## src/rtl/pwm_pkg.sv

```systemverilog
// -----------------------------------------------------------------------------
// pwm_pkg
//   Definitions shared by the PWM duty generator and the PWM duty meter.
//   PWM_CNT_W is the common counter width, so the meter resolves duty to the
//   same granularity the generator produces.
// -----------------------------------------------------------------------------
package pwm_pkg;

  localparam int PWM_CNT_W = 8;

  typedef enum logic [1:0] {
    ACQUIRE = 2'd0,  // waiting for the first rising edge after reset
    RUN     = 2'd1,  // measuring between consecutive rising edges
    STUCK   = 2'd2   // no rising edge within counter range
  } pwm_state_e;

endpackage

```

## src/rtl/pwm_edge_sync.sv

```systemverilog
// -----------------------------------------------------------------------------
// pwm_edge_sync
//   Brings the asynchronous PWM pin into the clk domain and detects rising
//   edges of the synchronized level.
//
// Ports:
//   clk     in   system clock
//   rst_n   in   asynchronous active-low reset
//   pwm_in  in   asynchronous PWM waveform
//   s       out  synchronized PWM level (last flop of the sync chain)
//   rise    out  single-cycle pulse: s is 1 now and was 0 one cycle ago
// -----------------------------------------------------------------------------
module pwm_edge_sync #(
  parameter int SYNC_STAGES = 2
) (
  input  logic clk,
  input  logic rst_n,
  input  logic pwm_in,
  output logic s,
  output logic rise
);

  if (SYNC_STAGES < 2) begin : g_bad_stages
    $error("pwm_edge_sync: SYNC_STAGES must be at least 2");
  end

  logic [SYNC_STAGES-1:0] sync_q;
  logic [SYNC_STAGES-1:0] sync_d;
  logic                   s_d_q;
  logic                   s_d_d;

  always_comb begin
    sync_d = {sync_q[SYNC_STAGES-2:0], pwm_in};
    s_d_d  = sync_q[SYNC_STAGES-1];
  end

  // NOTE: sequential state uses non-blocking (<=) so every flop samples the
  // pre-edge value of its neighbour; blocking here would collapse the chain.
  // NOTE: asynchronous reset clears the chain without needing a clock, so a
  // stale high level cannot fake a rising edge right after reset release.
  always_ff @(posedge clk or negedge rst_n) begin
    if (!rst_n) begin
      sync_q <= '0;
      s_d_q  <= 1'b0;
    end else begin
      sync_q <= sync_d;
      s_d_q  <= s_d_d;
    end
  end

  assign s    = sync_q[SYNC_STAGES-1];
  assign rise = s & ~s_d_q;

endmodule

```

## src/rtl/pwm_duty_meter.sv

```systemverilog
// -----------------------------------------------------------------------------
// pwm_duty_meter
//   Measures period and high time (in clk cycles) of a PWM waveform, one
//   measurement per PWM period, and flags a line that stops toggling.
//
// Ports:
//   clk          in   system clock, rising edge
//   rst_n        in   asynchronous active-low reset
//   pwm_in       in   asynchronous PWM waveform
//   period_cnt   out  cycles between the last two rising edges
//   high_cnt     out  cycles the line was high within that period
//   meas_valid   out  one-cycle strobe when period_cnt/high_cnt update
//   stuck        out  no rising edge seen within counter range
//   stuck_level  out  synchronized level captured when stuck was set
// -----------------------------------------------------------------------------
module pwm_duty_meter
  import pwm_pkg::*;
#(
  parameter int CNT_W       = PWM_CNT_W,
  parameter int SYNC_STAGES = 2
) (
  input  logic             clk,
  input  logic             rst_n,
  input  logic             pwm_in,
  output logic [CNT_W-1:0] period_cnt,
  output logic [CNT_W-1:0] high_cnt,
  output logic             meas_valid,
  output logic             stuck,
  output logic             stuck_level
);

  localparam logic [CNT_W-1:0] CNT_MAX = '1;
  localparam logic [CNT_W-1:0] CNT_ONE = CNT_W'(1);

  logic s;
  logic rise;

  pwm_edge_sync #(
    .SYNC_STAGES(SYNC_STAGES)
  ) u_edge_sync (
    .clk   (clk),
    .rst_n (rst_n),
    .pwm_in(pwm_in),
    .s     (s),
    .rise  (rise)
  );

  pwm_state_e       state_q,       state_d;
  logic [CNT_W-1:0] per_acc_q,     per_acc_d;
  logic [CNT_W-1:0] hi_acc_q,      hi_acc_d;
  logic [CNT_W-1:0] period_cnt_q,  period_cnt_d;
  logic [CNT_W-1:0] high_cnt_q,    high_cnt_d;
  logic             meas_valid_q,  meas_valid_d;
  logic             stuck_q,       stuck_d;
  logic             stuck_level_q, stuck_level_d;

  // The rise cycle is cycle 1 of the new period and is high, hence both
  // accumulators restart at 1. Incrementing only below CNT_MAX gives the
  // saturation; reaching CNT_MAX without a rise is what declares STUCK.
  always_comb begin
    // NOTE: every variable gets a default before the case so no path leaves
    // one unassigned, which would otherwise infer a latch.
    state_d       = state_q;
    per_acc_d     = per_acc_q;
    hi_acc_d      = hi_acc_q;
    period_cnt_d  = period_cnt_q;
    high_cnt_d    = high_cnt_q;
    meas_valid_d  = 1'b0;
    stuck_d       = stuck_q;
    stuck_level_d = stuck_level_q;

    unique case (state_q)
      ACQUIRE: begin
        if (rise) begin
          per_acc_d = CNT_ONE;
          hi_acc_d  = CNT_ONE;
          state_d   = RUN;
        end else if (per_acc_q == CNT_MAX) begin
          state_d       = STUCK;
          stuck_d       = 1'b1;
          stuck_level_d = s;
        end else begin
          per_acc_d = per_acc_q + CNT_ONE;
        end
      end

      RUN: begin
        if (rise) begin
          // Publish the accumulators as they stood before this cycle.
          period_cnt_d = per_acc_q;
          high_cnt_d   = hi_acc_q;
          meas_valid_d = 1'b1;
          per_acc_d    = CNT_ONE;
          hi_acc_d     = CNT_ONE;
        end else if (per_acc_q == CNT_MAX) begin
          state_d       = STUCK;
          stuck_d       = 1'b1;
          stuck_level_d = s;
        end else begin
          per_acc_d = per_acc_q + CNT_ONE;
          if (s && (hi_acc_q != CNT_MAX)) begin
            hi_acc_d = hi_acc_q + CNT_ONE;
          end
        end
      end

      STUCK: begin
        // Recovery only re-arms the accumulators; the first measurement
        // after recovery needs a full period and arrives at the next rise.
        if (rise) begin
          stuck_d   = 1'b0;
          per_acc_d = CNT_ONE;
          hi_acc_d  = CNT_ONE;
          state_d   = RUN;
        end
      end

      default: begin
        state_d = ACQUIRE;
      end
    endcase
  end

  always_ff @(posedge clk or negedge rst_n) begin
    if (!rst_n) begin
      state_q       <= ACQUIRE;
      per_acc_q     <= '0;
      hi_acc_q      <= '0;
      period_cnt_q  <= '0;
      high_cnt_q    <= '0;
      meas_valid_q  <= 1'b0;
      stuck_q       <= 1'b0;
      stuck_level_q <= 1'b0;
    end else begin
      state_q       <= state_d;
      per_acc_q     <= per_acc_d;
      hi_acc_q      <= hi_acc_d;
      period_cnt_q  <= period_cnt_d;
      high_cnt_q    <= high_cnt_d;
      meas_valid_q  <= meas_valid_d;
      stuck_q       <= stuck_d;
      stuck_level_q <= stuck_level_d;
    end
  end

  assign period_cnt  = period_cnt_q;
  assign high_cnt    = high_cnt_q;
  assign meas_valid  = meas_valid_q;
  assign stuck       = stuck_q;
  assign stuck_level = stuck_level_q;

endmodule

```

## config.mk

```make
export PLATFORM = ihp-sg13g2
export DESIGN_NAME = pwm_duty_meter
export DESIGN_NICKNAME = d
export VERILOG_FILES = /design/src/rtl/pwm_pkg.sv /design/src/rtl/pwm_edge_sync.sv /design/src/rtl/pwm_duty_meter.sv
export SDC_FILE = /design/constraint.sdc
export NUM_CORES = 1
export LEC_CHECK = 0
export BUFFER_PORTS_ARGS = -buffer_cell sg13g2_buf_2
export CAP_MARGIN = 15
export CORE_MARGIN = 22
export CORE_UTILIZATION = 57
export CTS_CLUSTER_DIAMETER = 30
export DETAILED_ROUTE_END_ITERATION = 10
export GPL_ROUTABILITY_DRIVEN = 1
export HOLD_SLACK_MARGIN = 0.08
export MAX_ROUTING_LAYER = Metal4
export PLACE_DENSITY = 0.81
export SLEW_MARGIN = 0
export SYNTH_ARGS = -nofsm -noshare
export SYNTH_HDL_FRONTEND = slang
export SYNTH_SLANG_ARGS = --single-unit
```

## constraint.sdc

```tcl
create_clock -name clk -period 1.5 [get_ports clk]
set_clock_uncertainty 0.05 [all_clocks]
set_input_delay 0.075 -clock clk [delete_from_list [all_inputs] [get_ports clk]]
set_output_delay 0.075 -clock clk [all_outputs]
set_load 0.01 [all_outputs]
```

Yosys cells after proc, flatten, opt, wreduce, memory -nomap -nowiden
Cells that the tools add are included.

cells by class
  $add $sub $neg = 2
  equality and inequality tests = 12
  mux-type cells = 19
  bitwise operators = 3
  reduce and logical (&&, ||, !) cells = 12

operators by type and width
  operator                                                                  number
  8-bit two-way mux                                                         6
  8-bit one-hot mux with 2 select lines                                     2
  8-bit by 1-bit adder with 8-bit output (second input constant)            2
  3-bit inequality test (second input constant)                             3
  8-bit == test (second input constant)                                     1
  2-bit two-way mux                                                         4
  8-bit inequality test (second input constant)                             1
  4-bit AND reduction                                                       2
  2-bit inequality test (second input constant)                             3
  2-bit one-hot mux with 3 select lines                                     1
  3-bit AND reduction                                                       2
  1-bit two-way mux                                                         5
  2-bit by 1-bit inequality test with 1-bit output (second input constant)  2
  2-bit AND reduction                                                       2
  2-bit nonzero test                                                        2
  2-bit OR reduction                                                        2
  2-bit by 1-bit == test with 1-bit output (second input constant)          1
  2-bit == test (second input constant)                                     1
  2-bit zero test                                                           1
  1-bit NOT                                                                 2
  1-bit one-hot mux with 2 select lines                                     1
  1-bit AND                                                                 1
  1-bit logical AND                                                         1

storage, ports and cells
  register bits = 40
  input port bits = 3
  output and inout port bits = 19
  word-level logic and storage cells = 58

Longest topological paths before layout
  word-level depth = 6
  depth in mapped cells = 7
  gate-level depth less buffers = 5

Cells and area by module
Synthesis repeated with hierarchy kept, for this count alone.

second synthesis, totals
  cell total of the unflattened synthesis = 187
  area, all modules = 3439.7 µm²

modules (own cells, without submodules)
  module          times used  cells each  area an instance (µm²)  sequential area each (µm²)
  pwm_duty_meter  1           183         3280.1                  1812.6
  pwm_edge_sync   1           4           159.7                   147.0

Least setup slack after synthesis
OpenSTA, ideal clock, no wires.

  path kind = register to register
  from = register per_acc_q[5]
  to = register hi_acc_q[6]
  setup time = 119 ps
  arrival time = 972 ps
  required time = 1331 ps
  slack = 359 ps
  cell stages (with the launch flop) = 7
  buffers on the path = 1
  period minus slack after synthesis = 1141 ps
  cells stage by stage = dfrbpq_1 > and4_1 > buf_4 > a221oi_1 > nand4_1 > and3_1 > a21o_1

between the ends
  cells in the longest elaborated chain, start to end = 3

RTL lines
  what                             line                   text
  start, declared                  pwm_duty_meter.sv:49   logic [CNT_W-1:0] per_acc_q, per_acc_d;
  start signal, assigned           pwm_duty_meter.sv:136  per_acc_q <= per_acc_d;
  8-bit == test                    pwm_duty_meter.sv:95   end else if (per_acc_q == CNT_MAX) begin
  3-bit inequality test (no line)  --
  4-bit AND reduction (no line)    --
  end signal, assigned             pwm_duty_meter.sv:137  hi_acc_q <= hi_acc_d;
  end, declared                    pwm_duty_meter.sv:50   logic [CNT_W-1:0] hi_acc_q, hi_acc_d;

Every way passes these cells.
A chain may end at the register's enable or synchronous reset.

Worst setup path after layout
Ends and elaborated chain as after synthesis.

==> metrics <==
share of cells above drive strength 1 14.4%; final setup vio count 0; Synth cell types 23; # port buffers 21; Hold WC Path Type flip-flop to flip-flop; top post-synthesis cells by area dfrbpq_1, o21ai_1, mux2_1; Cell Pwr Density 600 nW/µm²; Hold Vio Cnt, Final 0; Clk pwr share between 10% and 20%; Switching Share 16.5%; final-stage net count 227; initial core utilization 57.9%; Yosys reg bits 40; IO Pins 22; DR iter-0 viols 75; routability cong. 0.594; antenna cells 0; post_cts resized 0; grt ovf 0; cts bufs inserted 9; chip height 121 µm; Worst Tran Pin Value 0.295 ns; synthesized area per cell 18.4 µm²; CP max FO 6; crit start category flip-flop; CTS sink cnt 40; Clk pin slew, worst setup/hold paths 0.04 ns; Core Area 5770 µm²; Leakage Power roughly 0.15 µW; Setup Buffers After CTS 0; Fin Setup TNS 0 ns; post-synth top area share 58.6%; Power Internal 1880 µW; deepest clock path buffer count 2; Tap Cells 0; initial antenna violation count 0; TritonCTS clock tree done; # rows 20; Vias 1499; routed vias/inst 6.75; share of power burned in registers 71.6%; placed wire-length estimate 4340 µm; Final Power about 2200 µW; DRC errors left 0; Pre-Repair DR Iteration Count 4; Slew Limit Fails 0; design area 3750 µm²; Worst Path Arrival 1.37 ns; overall routing resource usage 8.30%; WL/cell 25.7 µm; Area growth syn-to-layout 12.1%; f_max 764 MHz; routed wire length 5710 µm; Peak VDD IR 2.67 mV; Period Utilization, post-route 87.3%; synthesized area 3340 µm²; Ys Warns 1; Yosys top cell by area dfrbpq_1; vias in the first global route 1555; H-tree levels 3; status finished, final reports clean; Logic pwr share about 8.6%; Max Cap Viol 0; die width 121 µm; synthesized instance count approximately 180; Switch Pwr 371 µW; largest net degree at the start of global routing 9; CTS root buf buf_4; WP data required 1.56 ns; die area 14500 µm²; max-fanout violation count 0; dpl cell area 3580 µm²; Clk Latency, worst-skew pair 0.22 ns; headroom to the max-slew limit 88.2%; critical path type flip-flop to flip-flop; nature of the critical path endpoint flip-flop; antenna violation net count after detailed routing 0; first-pass GRT wire length slightly above 9000 µm; Net Count, Synth between 150 and 200; sequential element share of the synthesized area 58.6%; RSZ-0062 raised after global routing false; crit path time final 1.31 ns
critical path, cell delays in order, from the launching register on:
cell,delay (ns)
dfrbpq_1,0.22
and4_1,0.18
a221oi_1,0.29
nand4_1,0.23
and3_1,0.14
a21o_1,0.10
power by group through the flow:
stage / Sequential [µW] / Clock (µW) / Combinational [µW]
2_1_floorplan: 1630 / 0 / 96.2
3_3_place_gp: 1620 / 0 / 190
4_1_cts: 1610 / 456 / 200
3_5_place_dp: 1630 / 0 / 195
5_1_grt: 1620 / 492 / 217
6_report: 1610 / 443 / 194
cells by family (layout without fill, tap and decap cells):
| family | count (synthesis) | in the layout | synth area share [%] |
|---|---|---|---|
| and+or+nand+nor | 64 | 64 | 16.7 |
| AOI/OAI and AO/OA | 48 | 48 | 14.5 |
| muxes | 12 | 12 | 6.52 |
| DFF | 40 | 40 | 58.6 |
| buffers and inverters | 18 | 58 | 3.64 |
stage by stage:
step / setup WS (ns) / hold slack, ns / instances / utilization [%]
after floorplan: 0.359 / 0.0572 / 182 / -
after global placement: 0.305 / 0.117 / 211 / 62.1
after detailed placement: 0.217 / 0.119 / 211 / 62.1
after CTS: 0.212 / 0.153 / 222 / 64.9
after global routing: 0.120 / 0.159 / 222 / 64.9
final: 0.190 / 0.149 / 222 / 64.9
cell usage in the layout (no fill, tap or decap):
cell | netlist | routed
a21o_1 | 5 | 5
a21oi_1 | 9 | 9
a221oi_1 | 4 | 4
a22oi_1 | 5 | 5
and2_1 | 5 | 5
and3_1 | 1 | 1
and4_1 | 4 | 4
buf_1 | 6 | 15
buf_2 | 1 | 22
buf_4 | 1 | 9
dfrbpq_1 | 40 | 40
dlygate4sd3_1 | 0 | 2
inv_1 | 10 | 10
mux2_1 | 12 | 12
nand2_1 | 16 | 16
nand2b_1 | 1 | 1
nand3_1 | 6 | 6
nand3b_1 | 1 | 1
nand4_1 | 4 | 4
nor2_1 | 18 | 18
nor2b_1 | 2 | 2
nor2b_2 | 1 | 1
nor3_1 | 5 | 5
o21ai_1 | 25 | 25
per-layer routing:
| layer | track usage (%) | vias up | routed length (µm) |
|---|---|---|---|
| Metal2 | 14.9 | 682 | 2850 |
| Metal3 | 9.32 | 60 | 2510 |
| Metal1 | - | 757 | - |
| Metal5 | - | - | 0 |
| Metal4 | 0.337 | 0 | 344 |
timing repair:
action | in CTS | in global routing
endpoints found under the setup margin | 0 | 0
hold buffers | 2 | 0
hold endpoints to repair | 3 | 0
cells in the mapped netlist, drive strengths merged:
library cell	number
dfrbpq	40
o21ai	25
nor2	18
nand2	16
mux2	12
inv	10
a21oi	9
buf	8
nand3	6
a21o	5
a22oi	5
and2	5
nor3	5
a221oi	4
and4	4
nand4	4
nor2b	3
and3	1
nand2b	1
nand3b	1
final timing paths:
| path | from | end | slack, ns | cells after the start |
|---|---|---|---|---|
| max | per_acc_q[5]$_DFFE_PN0P_ | hi_acc_q[6]$_DFFE_PN0P_ | 0.19 | 5 |
| min in group asynchronous | rst_n | hi_acc_q[3]$_DFFE_PN0P_ | 0.40 | 2 |
| min reg2reg | u_edge_sync.sync_q[0]$_DFF_PN0_ | u_edge_sync.sync_q[1]$_DFF_PN0_ | 0.15 | 0 |
| max reg2reg | per_acc_q[5]$_DFFE_PN0P_ | hi_acc_q[6]$_DFFE_PN0P_ | 0.19 | 5 |
| min | u_edge_sync.sync_q[0]$_DFF_PN0_ | u_edge_sync.sync_q[1]$_DFF_PN0_ | 0.15 | 0 |
| max in group asynchronous | rst_n | high_cnt[6]$_DFFE_PN0P_ | 0.69 | 3 |
flip-flops by register name, summed over array words and instances, names as in the netlist:
name,count
high_cnt,8
u_edge_sync.s_d_q,1
stuck,1
state_q,2
meas_valid,1
u_edge_sync.sync_q,2
stuck_level,1
period_cnt,8
hi_acc_q,8
per_acc_q,8
area by class of cell:
| cell class | instances | area (µm²) |
|---|---|---|
| fillers | 277 | 2020 |
| flip-flops and latches | 40 | 1960 |
| multi-input cells | 124 | 1260 |
| repair buffers | 39 | 341 |
| clock buffers | 9 | 131 |
| inverters | 10 | 54.4 |
Power figures use the tool's default switching activity.
